--- config.mk ---
export PLATFORM = ihp-sg13g2
export DESIGN_NAME = menu_cursor_ctrl
export DESIGN_NICKNAME = d
export VERILOG_FILES = /design/src/rtl/menu_cursor_ctrl.sv
export SDC_FILE = /design/constraint.sdc
export NUM_CORES = 1
export LEC_CHECK = 0
export ABC_AREA = 1
export BUFFER_PORTS_ARGS = -buffer_cell sg13g2_buf_2
export CAP_MARGIN = 40
export CORE_UTILIZATION = 56
export CTS_CLUSTER_DIAMETER = 30
export DETAILED_ROUTE_END_ITERATION = 10
export PLACE_DENSITY = 0.82
export SLEW_MARGIN = 20
export SYNTH_ARGS = -nofsm -noshare
export SYNTH_HDL_FRONTEND = slang
export SYNTH_SLANG_ARGS = --single-unit
--- constraint.sdc ---
create_clock -name clk -period 1.45 [get_ports clk]
set_input_delay 0.2175 -clock clk [delete_from_list [all_inputs] [get_ports clk]]
set_output_delay 0.2175 -clock clk [all_outputs]
set_load 0.005 [all_outputs]
--- src/rtl/menu_cursor_ctrl.sv ---
// menu_cursor_ctrl: selected-row register and blinking cursor box for the title menu.
// Up/down presses step the selected row. A select press flashes the cursor, then
// pulses mode_valid with the chosen row. display is ORed with the menu text pixel.
//
// Optional build macro: MENU_WRAP_EN. When defined, up/down wrap around the row range;
// otherwise they saturate at the end rows.
//
// Ports:
//   clk, reset            system clock, asynchronous active-high reset
//   frame_tick            one-cycle pulse per video frame
//   menu_en               high while the game FSM shows the menu
//   btn_up/down/sel       raw button levels (asynchronous to clk)
//   start_x, start_y      menu origin
//   x, y                  current pixel position
//   display               registered cursor pixel
//   sel_index             currently selected row
//   mode_valid            one-cycle pulse when the selection is committed
//   busy                  high while the confirm flash runs
module menu_cursor_ctrl #(
    parameter int unsigned N_OPTIONS    = 2,
    parameter int unsigned ROW_Y0       = 130,
    parameter int unsigned ROW_PITCH    = 80,
    parameter int unsigned CURSOR_X     = 10,
    parameter int unsigned CURSOR_W     = 20,
    parameter int unsigned CURSOR_H     = 20,
    parameter int unsigned BLINK_FRAMES = 30,
    parameter int unsigned FLASH_FRAMES = 60,
    localparam int unsigned IDX_W       = (N_OPTIONS > 2) ? $clog2(N_OPTIONS) : 1
) (
    input  logic             clk,
    input  logic             reset,
    input  logic             frame_tick,
    input  logic             menu_en,
    input  logic             btn_up,
    input  logic             btn_down,
    input  logic             btn_sel,
    input  logic [9:0]       start_x,
    input  logic [9:0]       start_y,
    input  logic [9:0]       x,
    input  logic [9:0]       y,
    output logic             display,
    output logic [IDX_W-1:0] sel_index,
    output logic             mode_valid,
    output logic             busy
);

    localparam int unsigned CNT_MAX = (BLINK_FRAMES > FLASH_FRAMES) ? BLINK_FRAMES : FLASH_FRAMES;
    localparam int unsigned CNT_W   = (CNT_MAX < 4) ? 2 : $clog2(CNT_MAX + 1);
    localparam logic [IDX_W-1:0] IDX_MAX = IDX_W'(N_OPTIONS - 1);

    typedef enum logic [1:0] {
        ST_IDLE,
        ST_BROWSE,
        ST_FLASH,
        ST_DONE
    } state_t;

    state_t           state_q, state_d;
    logic [IDX_W-1:0] sel_q, sel_d;
    logic [CNT_W-1:0] cnt_q, cnt_d;
    logic             blink_q, blink_d;
    logic             disp_q, disp_d;
    logic             mv_q, mv_d;
    logic             busy_q, busy_d;

    // Synchroniser stages (s1, s2) and previous-level flop per button
    logic [2:0] up_sync_q, down_sync_q, sel_sync_q;
    logic       up_p, down_p, sel_p;

    logic [IDX_W-1:0] tgt_idx;
    logic [CNT_W-1:0] cnt_inc;
    logic [10:0]      box_x0, box_x1, row_top, row_bot, px, py;
    logic             hit;

    // Rising-edge press pulses from the synchronised levels
    assign up_p   = up_sync_q[1]   & ~up_sync_q[2];
    assign down_p = down_sync_q[1] & ~down_sync_q[2];
    assign sel_p  = sel_sync_q[1]  & ~sel_sync_q[2];

    // Candidate index for a single up or down press; equals sel_q when no move applies
    always_comb begin
        tgt_idx = sel_q;
        if (up_p && !down_p) begin
            if (sel_q != '0) begin
                tgt_idx = sel_q - IDX_W'(1);
            end
`ifdef MENU_WRAP_EN
            else begin
                tgt_idx = IDX_MAX;
            end
`endif
        end else if (down_p && !up_p) begin
            if (sel_q != IDX_MAX) begin
                tgt_idx = sel_q + IDX_W'(1);
            end
`ifdef MENU_WRAP_EN
            else begin
                tgt_idx = '0;
            end
`endif
        end
    end

    // Cursor box geometry, 11-bit so the sums never wrap
    always_comb begin
        px      = 11'(x);
        py      = 11'(y);
        box_x0  = 11'(start_x) + 11'(CURSOR_X);
        box_x1  = box_x0 + 11'(CURSOR_W);
        row_top = 11'(start_y) + 11'(ROW_Y0) + 11'(sel_q) * 11'(ROW_PITCH);
        row_bot = row_top + 11'(CURSOR_H);
        hit     = (px >= box_x0) && (px < box_x1) && (py >= row_top) && (py < row_bot);
    end

    // Next-state and output logic
    always_comb begin
        state_d = state_q;
        sel_d   = sel_q;
        cnt_d   = cnt_q;
        blink_d = blink_q;
        mv_d    = 1'b0;
        cnt_inc = cnt_q + CNT_W'(1);

        case (state_q)
            ST_IDLE: begin
                if (menu_en) begin
                    state_d = ST_BROWSE;
                    cnt_d   = '0;
                    blink_d = 1'b1;
                end
            end
            ST_BROWSE: begin
                if (!menu_en) begin
                    state_d = ST_IDLE;
                end else if (sel_p) begin
                    state_d = ST_FLASH;
                    cnt_d   = '0;
                    blink_d = 1'b1;
                end else if (tgt_idx != sel_q) begin
                    // A move restarts the blink so the cursor shows at once
                    sel_d   = tgt_idx;
                    cnt_d   = '0;
                    blink_d = 1'b1;
                end else if (frame_tick) begin
                    if (cnt_q == CNT_W'(BLINK_FRAMES - 1)) begin
                        cnt_d   = '0;
                        blink_d = ~blink_q;
                    end else begin
                        cnt_d = cnt_inc;
                    end
                end
            end
            ST_FLASH: begin
                if (!menu_en) begin
                    state_d = ST_IDLE;
                end else if (frame_tick) begin
                    if (cnt_inc == CNT_W'(FLASH_FRAMES)) begin
                        state_d = ST_DONE;
                        cnt_d   = '0;
                        blink_d = 1'b1;
                        mv_d    = 1'b1;
                    end else begin
                        cnt_d = cnt_inc;
                        // Fast flash: toggle every fourth frame
                        if (cnt_inc[1:0] == 2'b00) begin
                            blink_d = ~blink_q;
                        end
                    end
                end
            end
            ST_DONE: begin
                if (!menu_en) begin
                    state_d = ST_IDLE;
                end
            end
            default: begin
                state_d = ST_IDLE;
            end
        endcase

        busy_d = (state_d == ST_FLASH);
        disp_d = hit && blink_q && (state_q != ST_IDLE);
    end

    // State and output registers
    always_ff @(posedge clk or posedge reset) begin
        if (reset) begin
            state_q     <= ST_IDLE;
            sel_q       <= '0;
            cnt_q       <= '0;
            blink_q     <= 1'b1;
            disp_q      <= 1'b0;
            mv_q        <= 1'b0;
            busy_q      <= 1'b0;
            up_sync_q   <= '0;
            down_sync_q <= '0;
            sel_sync_q  <= '0;
        end else begin
            state_q     <= state_d;
            sel_q       <= sel_d;
            cnt_q       <= cnt_d;
            blink_q     <= blink_d;
            disp_q      <= disp_d;
            mv_q        <= mv_d;
            busy_q      <= busy_d;
            up_sync_q   <= {up_sync_q[1:0], btn_up};
            down_sync_q <= {down_sync_q[1:0], btn_down};
            sel_sync_q  <= {sel_sync_q[1:0], btn_sel};
        end
    end

    assign display    = disp_q;
    assign sel_index  = sel_q;
    assign mode_valid = mv_q;
    assign busy       = busy_q;

endmodule

--- ihp-sg13g2_excerpts/config.mk ---
# Some lines of ihp-sg13g2/config.mk
# The design's config.mk overrides what is set with ?=.
export DONT_USE_CELLS += \
sg13g2_lgcp_1 \
sg13g2_sighold \
sg13g2_slgcp_1 \
sg13g2_dfrbp_2
export IO_PLACER_V ?= Metal2
export IO_PLACER_H ?= Metal3
export CORE_MARGIN ?= 17.5
export PLACE_DENSITY ?= 0.65
export MIN_ROUTING_LAYER    ?= Metal2
export MAX_ROUTING_LAYER    ?= Metal5
--- ihp-sg13g2_excerpts/tech.lef ---
# Some lines of ihp-sg13g2/lef/sg13g2_tech.lef
LAYER Metal2
  TYPE ROUTING ;
  DIRECTION VERTICAL ;
  PITCH 0.48 ;
  WIDTH 0.20 ;
END Metal2
LAYER Metal3
  TYPE ROUTING ;
  DIRECTION HORIZONTAL ;
  PITCH 0.42 ;
  WIDTH 0.20 ;
END Metal3
LAYER Metal4
  TYPE ROUTING ;
  DIRECTION VERTICAL ;
  PITCH 0.48 ;
  WIDTH 0.20 ;
END Metal4
LAYER Metal5
  TYPE ROUTING ;
  DIRECTION HORIZONTAL ;
  PITCH 0.42 ;
  WIDTH 0.20 ;
END Metal5
# Some lines of ihp-sg13g2/lef/sg13g2_stdcell.lef
SITE CoreSite
  CLASS CORE ;
  SIZE 0.48 BY 3.78 ;
END CoreSite
--- ihp-sg13g2_excerpts/setRC.tcl ---
# Some lines of ihp-sg13g2/setRC.tcl
# kohm/um and pF/um, for estimates until the routed wires are extracted.
set_layer_rc -layer Metal2 -resistance 2.53519E-03 -capacitance 1.69121E-04
set_layer_rc -layer Metal3 -resistance 1.54329E-03 -capacitance 1.82832E-04
set_layer_rc -layer Metal4 -resistance 6.31424E-04 -capacitance 1.66454E-04
set_layer_rc -layer Metal5 -resistance 6.84051E-04 -capacitance 8.57431E-05
set_wire_rc -signal -resistance 2.07259E-03 -capacitance 1.73072E-04
set_wire_rc -clock -resistance 2.48603E-03 -capacitance 1.44812E-04
--- ihp-sg13g2_excerpts/cells.lib ---
/* An excerpt, not the whole library; the values are those that the flow read. Cells: for some kinds
   of gate, the type with the most instances after synthesis of the first run. Some cells of the
   worst setup path after layout of the first run are included. Some of that path's arcs have their
   delay table, with only the index points near the path's slews and loads. Everything else is left
   out. */
/* ihp-sg13g2/lib/sg13g2_stdcell_typ_1p20V_25C.lib */
library (sg13g2_stdcell_typ_1p20V_25C) {
  delay_model : table_lookup;
  capacitive_load_unit (1,pf);
  leakage_power_unit : "1pW";
  time_unit : "1ns";
  voltage_unit : "1V";
  input_threshold_pct_fall : 50;
  input_threshold_pct_rise : 50;
  nom_temperature : 25;
  nom_voltage : 1.2;
  output_threshold_pct_fall : 50;
  output_threshold_pct_rise : 50;
  slew_lower_threshold_pct_fall : 20;
  slew_lower_threshold_pct_rise : 20;
  slew_upper_threshold_pct_fall : 80;
  slew_upper_threshold_pct_rise : 80;
  operating_conditions (sg13g2_stdcell_typ_1p20V_25C) {
    process : 1;
    temperature : 25;
    voltage : 1.2;
  }
  lu_table_template (TIMING_DELAY_7x7ds1) {
    variable_1 : input_net_transition;
    variable_2 : total_output_net_capacitance;
  }
  cell (sg13g2_a21oi_1) {
    area : 9.072;
    cell_leakage_power : 114.477;
    pin (Y) {
      direction : "output";
      function : "!((A1*A2)+B1)";
      timing () {
        related_pin : "A1";
        timing_sense : negative_unate;
        timing_type : combinational;
        cell_rise (TIMING_DELAY_7x7ds1) {
          index_1 ("0.0186, 0.0966, 0.174");
          index_2 ("0.001, 0.0234");
          values ( \
            "0.0469102, 0.178703", \
            "0.0726478, 0.211162", \
            "0.0867366, 0.238452" \
          );
        }
      }
    }
    pin (A1) {
      direction : "input";
      capacitance : 0.00301392;
    }
    pin (A2) {
      direction : "input";
      capacitance : 0.00304949;
    }
    pin (B1) {
      direction : "input";
      capacitance : 0.00287829;
    }
  }
  cell (sg13g2_buf_1) {
    area : 7.2576;
    pin (X) {
      direction : "output";
      function : "A";
      timing () {
        related_pin : "A";
        timing_sense : positive_unate;
        timing_type : combinational;
        cell_rise (TIMING_DELAY_7x7ds1) {
          index_1 ("0.0186, 0.0966");
          index_2 ("0.001, 0.0234");
          values ( \
            "0.0497009, 0.115315", \
            "0.0829743, 0.149228" \
          );
        }
      }
    }
    pin (A) {
      direction : "input";
      capacitance : 0.00226339;
    }
  }
  cell (sg13g2_dfrbpq_1) {
    area : 48.9888;
    cell_leakage_power : 510.516;
    pin (Q) {
      direction : "output";
      function : "IQ";
    }
    pin (CLK) {
      direction : "input";
      capacitance : 0.00276968;
    }
    pin (D) {
      direction : "input";
      capacitance : 0.00141962;
    }
    pin (RESET_B) {
      direction : "input";
      capacitance : 0.00508666;
    }
    ff (IQ,IQN) {
      clear : "RESET_B'";
      clocked_on : "CLK";
      next_state : "D";
    }
  }
  cell (sg13g2_inv_1) {
    area : 5.4432;
    cell_leakage_power : 63.0032;
    pin (Y) {
      direction : "output";
      function : "!(A)";
    }
    pin (A) {
      direction : "input";
      capacitance : 0.00286745;
    }
  }
  cell (sg13g2_nand2_1) {
    area : 7.2576;
    cell_leakage_power : 81.2456;
    pin (Y) {
      direction : "output";
      function : "!(A*B)";
    }
    pin (A) {
      direction : "input";
      capacitance : 0.00288593;
    }
    pin (B) {
      direction : "input";
      capacitance : 0.00297812;
    }
  }
  cell (sg13g2_nand2_2) {
    area : 10.8864;
    pin (Y) {
      direction : "output";
      function : "!(A*B)";
      timing () {
        related_pin : "B";
        timing_sense : negative_unate;
        timing_type : combinational;
        cell_fall (TIMING_DELAY_7x7ds1) {
          index_1 ("0.0186, 0.0966");
          index_2 ("0.001, 0.0468, 0.078");
          values ( \
            "0.0335398, 0.133185, 0.199677", \
            "0.0573555, 0.170153, 0.237361" \
          );
        }
      }
    }
    pin (A) {
      direction : "input";
      capacitance : 0.00559162;
    }
    pin (B) {
      direction : "input";
      capacitance : 0.00571313;
    }
  }
  cell (sg13g2_nor2_1) {
    area : 7.2576;
    cell_leakage_power : 82.9235;
    pin (Y) {
      direction : "output";
      function : "!(A+B)";
    }
    pin (A) {
      direction : "input";
      capacitance : 0.00304068;
    }
    pin (B) {
      direction : "input";
      capacitance : 0.00291906;
    }
  }
  cell (sg13g2_nor2b_1) {
    area : 9.072;
    pin (Y) {
      direction : "output";
      function : "!(A+!B_N)";
      timing () {
        related_pin : "A";
        timing_sense : negative_unate;
        timing_type : combinational;
        cell_fall (TIMING_DELAY_7x7ds1) {
          index_1 ("0.0186, 0.0966");
          index_2 ("0.001, 0.0234");
          values ( \
            "0.0218649, 0.0737125", \
            "0.0430792, 0.119788" \
          );
        }
      }
    }
    pin (A) {
      direction : "input";
      capacitance : 0.00292348;
    }
    pin (B_N) {
      direction : "input";
      capacitance : 0.00226593;
    }
  }
}
Cells and area after synthesis of the first run, for the excerpt's cell types
instances and area
  cell              number  area (um2)
  nand2_1           109     791.1
  nor2_1            43      312.1
  inv_1             42      228.6
  a21oi_1           27      244.9
  dfrbpq_1          22      1077.8
  nand2_2           9       98.0
  nor2b_1           7       63.5
  buf_1             1       7.3
  other types (16)  82      852.7
  all cells         342     3675.9

Worst setup path after layout of the first run, arc by arc
Loads are pin plus wire capacitance. Wire resistance can move a delay away from a plain table lookup.

launch
  path kind = reg-to-reg
  launch clock arrival = 0.1844 ns

arcs
  cell      pins      edge in and out  input wire delay (ns)  input slew (ns)  load capacitance (pF)  cell delay (ns)
  dfrbpq_2  CLK to Q  rise to rise     0.0000                 0.0412           0.0162                 0.2022
  xor2_1    B to X    rise to rise     0.0001                 0.0458           0.0071                 0.1211
  nand2_2   B to Y    rise to fall     0.0001                 0.0849           0.0161                 0.0901
  nand2_2   A to Y    fall to rise     0.0002                 0.0630           0.0115                 0.0493
  nand3_1   C to Y    rise to fall     0.0000                 0.0442           0.0180                 0.1696
  nand3_1   B to Y    fall to rise     0.0001                 0.1715           0.0150                 0.1331
  nand3_1   C to Y    rise to fall     0.0001                 0.1016           0.0126                 0.1571
  nand2_2   A to Y    fall to rise     0.0000                 0.1290           0.0150                 0.0733
  buf_1     A to X    rise to rise     0.0001                 0.0577           0.0044                 0.0765
  nand2_1   A to Y    rise to fall     0.0000                 0.0289           0.0039                 0.0456
  a21oi_1   A1 to Y   fall to rise     0.0000                 0.0357           0.0032                 0.0659
  nor2b_1   B_N to Y  rise to rise     0.0000                 0.0567           0.0048                 0.1106
  nor2b_1   A to Y    rise to fall     0.0000                 0.0583           0.0020                 0.0356

at the end point
  data arrival time = 1.5154 ns
  required time = 1.5285 ns
  slack = 0.0131 ns

==> results of run 1 <==
where the power goes:
| part | switching (mW) | total, mW | internal [mW] |
|---|---|---|---|
| combinational | 0.273 | 0.489 | 0.217 |
| sequential | 0.0179 | 0.882 | 0.864 |
| clock | 0.130 | 0.262 | 0.131 |
cell usage after synthesis:
master	n
a21o_1	4
a21oi_1	27
a22oi_1	3
and2_1	1
buf_1	1
dfrbpq_1	22
inv_1	42
inv_2	1
nand2_1	109
nand2_2	9
nand2b_1	14
nand2b_2	1
nand3_1	25
nand3b_1	3
nand4_1	5
nor2_1	43
nor2_2	1
nor2b_1	7
nor3_1	2
nor4_1	2
o21ai_1	8
or2_1	1
xnor2_1	7
xor2_1	4
through the flow:
step	cells	instance area, µm²	TNS [ns]
2_1_floorplan	342	3680	0
3_3_place_gp	424	4370	-0.0290
3_5_place_dp	424	4370	-0.0880
4_1_cts	431	4450	0
5_1_grt	435	4480	-0.136
6_report	435	4480	0
repair_timing:
action | CTS | global route
hold endpoints to repair | 0 | 0
gates resized for setup | 0 | 2
setup endpoints to repair | 0 | 1
setup buffers | 0 | 4
metal layers:
| metal | part of all wire | GRT usage |
|---|---|---|
| Metal2 | 0.59 | 0.184 |
| Metal3 | 0.39 | 0.103 |
| Metal4 | 0.016 | 0 |
| Metal5 | 0 | 0 |
cell families (layout without fill, tap and decap cells):
family | after synthesis | count (layout)
flops | 22 | 22
compound gates | 42 | 42
simple gates | 223 | 223
xor+xnor | 11 | 11
buf+inv | 44 | 137
final cells by class:
| class | count | area share |
|---|---|---|
| clock inverter | 2 | 0.00243 |
| timing repair buffer | 87 | 0.162 |
| clock buffer | 5 | 0.0162 |
| multi-input combinational | 276 | 0.526 |
| sequential | 22 | 0.241 |
| inverter | 43 | 0.0526 |
sequential cells by signal, indices dropped and copies added (netlist names):
signal       cells
up_sync_q        3
busy             1
display          1
blink_q          1
mode_valid       1
sel_sync_q       3
sel_index        1
cnt_q            6
state_q          2
down_sync_q      3
worst min path at each step:
| stage | from | to | slack [ns] |
|---|---|---|---|
| detailed placement | down_sync_q[0] | down_sync_q[1] | 0.19 |
| global placement | sel_sync_q[0] | sel_sync_q[1] | 0.18 |
| floorplan | down_sync_q[0] | down_sync_q[1] | 0.18 |
| global route | btn_down | down_sync_q[0] | 0.1 |
| finish | btn_down | down_sync_q[0] | 0.12 |
| CTS | btn_down | down_sync_q[0] | 0.11 |
==> flow_summary.yaml, run 1 <==
run_status:
  outcome: "finished, final reports clean"
route:
  wl_per_cell_um: 15.4
  viasPerCell: 5.12
  wl_mm: 6.70
  drt_iter0_drc: 72
  wl_metal3_mm: 2.63
  num_vias: 2228
  wl_metal2_mm: 3.96
  drtPass1Iterations: 4
  dr_wl_metal4_um: 107
  drc: 0
  antenna_left: 0
setup_path:
  cpPeakStageDelay_ns: 0.20
  cp.depth: 12
  critPathLaunch: "sel_index"
  worst-path-buf-inv: 1
  reg2reg_to: "display"
  critPathArrivalTime_ns: 1.52
  worstPathRequired_ns: 1.53
  path_cells: "xor2_1, nand2_2, nand2_2, nand3_1, nand3_1, nand3_1, nand2_2, buf_1, nand2_1, a21oi_1, nor2b_1, nor2b_1"
  reg2reg_slack_ns: 0.01
  crit_end: "display"
  cp-start-kind: "register"
  cp-end-kind: "register"
  r2r_cells: 12
  crit_path_top_delay_cell: "dfrbpq_2"
  path_class: "register to register"
  r2r_start: "sel_index"
  worstPathMaxFanout: 5
  cp_top_family: "simple AND/OR/NAND/NOR gates"
clock_network:
  numCtsBuffers: 5
  cts_tree: "built"
  clk_pin_slew_ns: 0.04
  htreeDepth: 2
  root_buffer: "buf_4"
  clockBufferDepth: 2
  clock_sinks: 22
  cts_hold_buf: 0
  clock_latency_ns: 0.19
cells_and_area:
  drive_gt1_frac: 0.163
  final_common_cell: "nand2_1"
  final_util: 0.700
  multi_input_area_mm2: 0.00236
  fin_nets: 482
  syn2layout_area_growth_pct: 21.9
  fillers: 380
  layout_common_cells: "nand2_1 (109), buf_2 (53), inv_1 (44)"
  antennaDiodeCount: 0
  ff_latch_area_mm2: 0.00108
sta:
  finalSetupViolCount: 0
  post-route-min-period_ns: 1.44
  rsz0062_at_grt: "yes"
  drv_fanout: 0
  drv_slew: 0
  setup_ws_ns: 0.0131
  hold_ws_ns: 0.117
  slew_headroom: 0.907
  worst_pin_slew_ns: 0.232
  fin_skew_ns: 0.00351
  period_share: 0.991
  fmax_mhz: 696
  hold_violations: 0
synth:
  yosysSeqAreaShare: 0.293
  synthTopCellsByArea: "dfrbpq_1 (29%), nand2_1 (22%), nor2_1 (8.5%), a21oi_1 (6.7%), inv_1 (6.2%)"
  syn_nets: 389
  synth-compound-area-share: 0.109
  yosys-mux-area-fraction: 0
  syn_avg_cell_area_um2: 10.7
  yosys.area.top_type: "dfrbpq_1"
  ys_types: 24
  synth_top_area_frac: 0.293
  synthSimpleGateAreaFrac: 0.488
  synth_cells: 342
  netlist_area_mm2: 0.00368
  yosys_warnings: 1
  synth_comb_area_leader: "simple AND/OR/NAND/NOR gates"
  synth-seq-cells: 22
  synth_xor_area_frac: 0.0434
power_and_ir_drop:
  power_mw: 1.63
  cellLeakagePower_nw: 134
  ir_drop_mv: 2.88
  power.density_mw_per_mm2: 364
place:
  hpwl_mm: 5.74
  port_buffers: 50
  place_worst_setup_slack_ns: -0.0880
  gp_congestion: 0.487
global_routing:
  grt_pass1_wl_mm: 11.3
  grt_pass1_vias: 2153
  grtUsageTotal: 0.0692
  grt_start_max_net_pins: 9
  grt_overflow_total: 0
  antenna_found_initial: 0
floorplan:
  die_area_mm2: 0.0135
  initial_core_util: 0.574
  taps: 0
  pin_count: 51
  die_height_um: 116
  dieWidth_um: 116
  core_area_mm2: 0.00640
  row_count: 21
run:
  maxCapViolations: 0
hold_path:
  hold_depth: 1
  min_path_type: "primary input to register"
Note: power is estimated with default switching activity, not from simulation.
==> run 2: changes to the inputs <==
--- a/config.mk
+++ b/config.mk
@@ -8,10 +8,10 @@
 export ABC_AREA = 1
 export BUFFER_PORTS_ARGS = -buffer_cell sg13g2_buf_2
 export CAP_MARGIN = 40
-export CORE_UTILIZATION = 56
+export CORE_UTILIZATION = 60
 export CTS_CLUSTER_DIAMETER = 30
 export DETAILED_ROUTE_END_ITERATION = 10
-export PLACE_DENSITY = 0.82
+export PLACE_DENSITY = 0.87
 export SLEW_MARGIN = 20
 export SYNTH_ARGS = -nofsm -noshare
 export SYNTH_HDL_FRONTEND = slang
==> constraint.sdc (replaced) <==
create_clock -name clk -period 1.8 [get_ports clk]
set_input_delay 0.27 -clock clk [delete_from_list [all_inputs] [get_ports clk]]
set_output_delay 0.27 -clock clk [all_outputs]
set_load 0.005 [all_outputs]
==> flow_summary.yaml, run 2 (synthesis gave the netlist of run 1 again) <==
setup_path:
  path_class: "register to register"
  critPathArrivalTime_ns: 1.64
  path_cells: "xor2_1, nand2_2, nand2_2, nand3_1, nand3_1, nand3_1, nand2_2, nand2_1, nand3_1, nand2_1, nor2_1, nor2b_1, nor2b_1"
  cpMostUsedCell: "nand3_1"
  cp_top_family: "simple AND/OR/NAND/NOR gates"
  worstPathMaxFanout: 7
  worstPathRequired_ns: 1.88
  cpPeakStageDelay_ns: 0.26
  worst-path-buf-inv: 0
  crit_path_top_delay_cell: "dfrbpq_1"
  cp-start-kind: "register"
  cp-end-kind: "register"
global_routing:
  grt_pass1_wl_mm: 10.4
  grt_overflow_total: 0
  grt.busiest_layer: "Metal2"
  grt_start_max_net_pins: 9
  antenna_found_initial: 0
  grt_util_metal3: 0.109
  grt_use_metal2: 0.181
  grt_pass1_vias: 2025
  grtUsageTotal: 0.0704
  grtUsagemetal4: 0
power_and_ir_drop:
  switchingPower_mw: 0.337
  internal_power_mw: 0.951
  seqPwrFrac: 0.552
  swShare: 0.262
  ir_drop_mv: 5.95
  comb_power_share: 0.277
  pwr-share-clk: 0.171
  cellLeakagePower_nw: 120
  power.density_mw_per_mm2: 304
sta:
  drv_fanout: 0
  post-route-min-period_ns: 1.57
  fmax_mhz: 638
  fin_skew_ns: 0.00321
  hold_violations: 0
  period_share: 0.871
  finalSetupViolCount: 0
  drv_slew: 0
  rsz0062_at_grt: "no"
  worst_pin_slew_ns: 0.220
  setup_ws_ns: 0.232
  slew_headroom: 0.912
  tns_ns: 0
place:
  postPlaceCellArea_mm2: 0.00415
  port_buffers: 50
  hpwl_mm: 5.44
  place_worst_setup_slack_ns: 0.143
  gp_congestion: 0.468
cells_and_area:
  syn2layout_area_growth_pct: 15.2
  fin_nets: 449
  drive_gt1_frac: 0.167
  fin_area_mm2: 0.00423
  largest_register: "cnt_q"
  antennaDiodeCount: 0
  layout_common_cells: "nand2_1 (109), buf_2 (50), inv_1 (44)"
  fillers: 322
  final_common_cell: "nand2_1"
  largest_register_ff_count: 6
clock_network:
  clk_pin_slew_ns: 0.05
  clock_latency_ns: 0.19
  cts_setup_buffers: 0
  cts_hold_buf: 0
  cts_tree: "built"
  numCtsBuffers: 5
  htreeDepth: 2
  clockBufferDepth: 2
  clock_sinks: 22
  cts-resized-gates: 0
  root_buffer: "buf_4"
floorplan:
  die_height_um: 113
  initial_core_util: 0.625
  pin_count: 51
  core_area_mm2: 0.00588
  row_count: 20
  die_area_mm2: 0.0128
  dieWidth_um: 113
  taps: 0
route:
  drt_iter0_drc: 70
  drc: 0
  antenna_left: 0
  wl_per_cell_um: 15.9
  drtPass1Iterations: 5
  num_vias: 2094
  wl_mm: 6.40
  viasPerCell: 5.21
hold_path:
  min_path_type: "primary input to register"
run_status:
  outcome: "finished, final reports clean"
run:
  maxCapViolations: 0
==> run 2: changes by cell type in the layout (fill, tap and decap cells not counted), sizes merged <==
cell	change
buf	-33
==> run 2: per-layer routing <==
| metal | share of wire | vias up | wire length [µm] |
|---|---|---|---|
| Metal4 | 0.013 | 0 | 81 |
| Metal5 | 0 | - | 0 |
| Metal1 | - | 1217 | - |
| Metal2 | 0.59 | 843 | 3790 |
| Metal3 | 0.39 | 34 | 2520 |
==> run 2: power by group through the flow <==
stage          Combinational (mW)  Clock, mW  Sequential (mW)
2_1_floorplan               0.262          0            0.715
6_report                    0.356      0.220            0.711
4_1_cts                     0.356      0.225            0.711
5_1_grt                     0.405      0.246            0.714
3_5_place_dp                0.355          0            0.720
3_3_place_gp                0.345          0            0.718
==> run 2: cell type report <==
type | count | area, µm² | share of cell area
Sequential cell | 22 | 1080 | 0.254
Clock inverter | 2 | 10.9 | 0.00257
Inverter | 43 | 236 | 0.0557
Clock buffer | 5 | 72.6 | 0.0171
Multi-Input combinational cell | 276 | 2360 | 0.556
Timing Repair Buffer | 54 | 483 | 0.114
==> run 2: final timing paths <==
kind | startpoint | endpoint | slack (ns) | cells past startpoint
setup / recovery | sel_index | display | 0.23 | 13
hold / removal | btn_up | up_sync_q[0] | 0.16 | 1
setup reg to reg | sel_index | display | 0.23 | 13
hold reg to reg | sel_sync_q[0] | sel_sync_q[1] | 0.20 | 0
max in group asynchronous | reset | up_sync_q[1] | 1.00 | 4
min in group asynchronous | reset | cnt_q[1] | 0.37 | 2
==> run 2: metrics by stage <==
stage	utilization	total power, mW	hold slack (ns)	instances
3_3_place_gp	0.706	1.06	0.185	395
6_report	0.720	1.29	0.165	402
2_1_floorplan	-	0.977	0.184	342
5_1_grt	0.720	1.36	0.149	402
4_1_cts	0.720	1.29	0.158	402
3_5_place_dp	0.706	1.07	0.188	395
==> run 2: worst register-to-register path, delay by kind of cell, from the launching register on <==
family        cells  stage delay, ns
simple gates     12            1.04
flops             1            0.26
xor+xnor          1            0.17
==> run 3: changes to the inputs <==
--- a/config.mk
+++ b/config.mk
@@ -5,13 +5,12 @@
 export SDC_FILE = /design/constraint.sdc
 export NUM_CORES = 1
 export LEC_CHECK = 0
-export ABC_AREA = 1
 export BUFFER_PORTS_ARGS = -buffer_cell sg13g2_buf_2
 export CAP_MARGIN = 40
 export CORE_UTILIZATION = 60
 export CTS_CLUSTER_DIAMETER = 30
 export DETAILED_ROUTE_END_ITERATION = 10
-export PLACE_DENSITY = 0.87
+export PLACE_DENSITY = 0.84
 export SLEW_MARGIN = 20
 export SYNTH_ARGS = -nofsm -noshare
 export SYNTH_HDL_FRONTEND = slang
==> flow_summary.yaml, run 3 <==
run_status:
  outcome: "finished, final reports clean"
floorplan:
  initial_core_util: 0.619
  die_area_mm2: 0.0154
  pin_count: 51
  die_height_um: 124
  dieWidth_um: 124
  core_area_mm2: 0.00772
  taps: 0
  row_count: 23
setup_path:
  cp-start-kind: "register"
  cp-end-kind: "register"
  worstPathMaxFanout: 6
  critPathArrivalTime_ns: 1.68
  worstPathRequired_ns: 1.85
  path_class: "register to register"
global_routing:
  grt_pass1_wl_mm: 15.9
  grtUsageTotal: 0.0840
  antenna_found_initial: 0
  grt_start_max_net_pins: 9
  grt_overflow_total: 0
  grt_pass1_vias: 2846
place:
  hpwl_mm: 7.77
  gp_congestion: 0.478
  numPlacedInstances: 456
  place_worst_setup_slack_ns: 0.0674
  postPlaceCellArea_mm2: 0.00512
  port_buffers: 50
sta:
  setup_ws_ns: 0.171
  tns_ns: 0
  finalSetupViolCount: 0
  slew_headroom: 0.871
  hold_violations: 0
  worst_pin_slew_ns: 0.324
  fin_skew_ns: 0.00689
  drv_slew: 0
  drv_fanout: 0
  period_share: 0.905
  rsz0062_at_grt: "no"
  post-route-min-period_ns: 1.63
  fmax_mhz: 614
route:
  drt_iter0_drc: 213
  dr_wl_metal4_um: 359
  viasPerCell: 6.43
  num_vias: 2976
  drc: 0
  wl_metal2_mm: 5.24
  antenna_left: 0
  drtPass1Iterations: 5
  wl_per_cell_um: 20.4
  wl_metal3_mm: 3.84
  wl_mm: 9.45
clock_network:
  clock_latency_ns: 0.19
  clockBufferDepth: 2
  root_buffer: "buf_4"
  numCtsBuffers: 5
  htreeDepth: 2
  clk_pin_slew_ns: 0.04
  clock_sinks: 22
  cts_tree: "built"
  cts-resized-gates: 0
cells_and_area:
  finalNonFillerCells: 463
  layout_common_cells: "o21ai_1 (55), buf_2 (51), nor2_1 (37)"
  antennaDiodeCount: 0
  largest_register_ff_count: 6
  syn2layout_area_growth_pct: 8.84
  fin_area_mm2: 0.00520
  final_common_cell: "o21ai_1"
  drive_gt1_frac: 0.140
  fin_nets: 510
  largest_register: "cnt_q"
synth:
  ys_top_cells_by_count: "o21ai_1 (55), nor2_1 (37), nand2_1 (35)"
  yosys.area.top_type: "dfrbpq_1"
  syn_avg_cell_area_um2: 11.6
  synthTopCellsByArea: "dfrbpq_1 (23%), o21ai_1 (10%), nor2_1 (5.6%), nand2_1 (5.3%), nand3_1 (4.9%)"
  synth-seq-cells: 22
  syn_nets: 460
  yosys_warnings: 1
  synth_most_common_cell: "o21ai_1"
  yosysSeqAreaShare: 0.225
  ys.flop_type: "dfrbpq_1"
  netlist_area_mm2: 0.00478
  synth_top_area_frac: 0.225
  ys_types: 34
  synth_cells: 413
power_and_ir_drop:
  power_mw: 1.31
  ir_drop_mv: 6.87
  cellLeakagePower_nw: 179
  power.density_mw_per_mm2: 251
hold_path:
  min_path_type: "primary input to register"
run:
  maxCapViolations: 0
## run 3: cell count changes after synthesis, moves of 10 or more
cell,change
nand2_1,-74
a21o_1,+10
inv_1,-18
a221oi_1,+12
nor2b_1,+10
o21ai_1,+47
buf_1,+21
## run 3: path summary, 6_finish.rpt
kind	cells past startpoint	slack (ns)	endpoint	from
worst max-delay path	9	0.17	display	sel_index
worst min-delay path	1	0.17	up_sync_q[0]	btn_up
worst max register to register	9	0.17	display	sel_index
worst min register to register	0	0.20	up_sync_q[1]	up_sync_q[0]
max in group asynchronous	3	1.06	display	reset
min in group asynchronous	2	0.43	state_q[1]	reset
## run 3: kinds of logic (layout without fill, tap and decap cells)
group / count (synthesis) / after routing / share of synthesized area
mux: 4 / 4 / 0.0156
compound gates: 117 / 117 / 0.250
flops: 22 / 22 / 0.225
simple gates: 207 / 207 / 0.392
xor+xnor: 11 / 11 / 0.0334
buf+inv: 52 / 102 / 0.0835
## run 3: stage by stage
| stage | utilization | hold slack, ns |
|---|---|---|
| floorplan | - | 0.184 |
| global placement | 0.663 | 0.184 |
| detailed placement | 0.663 | 0.186 |
| CTS | 0.674 | 0.161 |
| global route | 0.674 | 0.148 |
| finish | 0.674 | 0.168 |
## run 3: final cells by class
class                           instances  area (µm²)
Timing Repair Buffer                   71         608
Clock buffer                            5        72.6
Fill cell                             432        2520
Clock inverter                          2        10.9
Inverter                               24         131
Multi-Input combinational cell        339        3300
Sequential cell                        22        1080
## run 3: repair_timing
action,in CTS,in global routing
hold buffers,0,0
setup buffers,0,0
setup endpoints to repair,0,1
## run 3: power breakdown
group	switching, mW	internal (mW)
clock network	0.110	0.106
registers	0.0152	0.684
logic	0.219	0.171
total	0.345	0.961
## run 3: worst max-delay path, cell delays in order, from the launching register on
cell and delay, ns:
dfrbpq_1 0.24, xor2_1 0.21, mux2_2 0.23, nor2_1 0.08, nand3_1 0.15, xor2_1 0.15
o21ai_1 0.12, o21ai_1 0.06, a21o_1 0.11, a221oi_1 0.13
## run 3: per-layer routing
| metal | part of all wire | GRT usage |
|---|---|---|
| Metal3 | 0.41 | 0.121 |
| Metal2 | 0.56 | 0.230 |
| Metal5 | 0 | 0 |
| Metal4 | 0.038 | 0 |
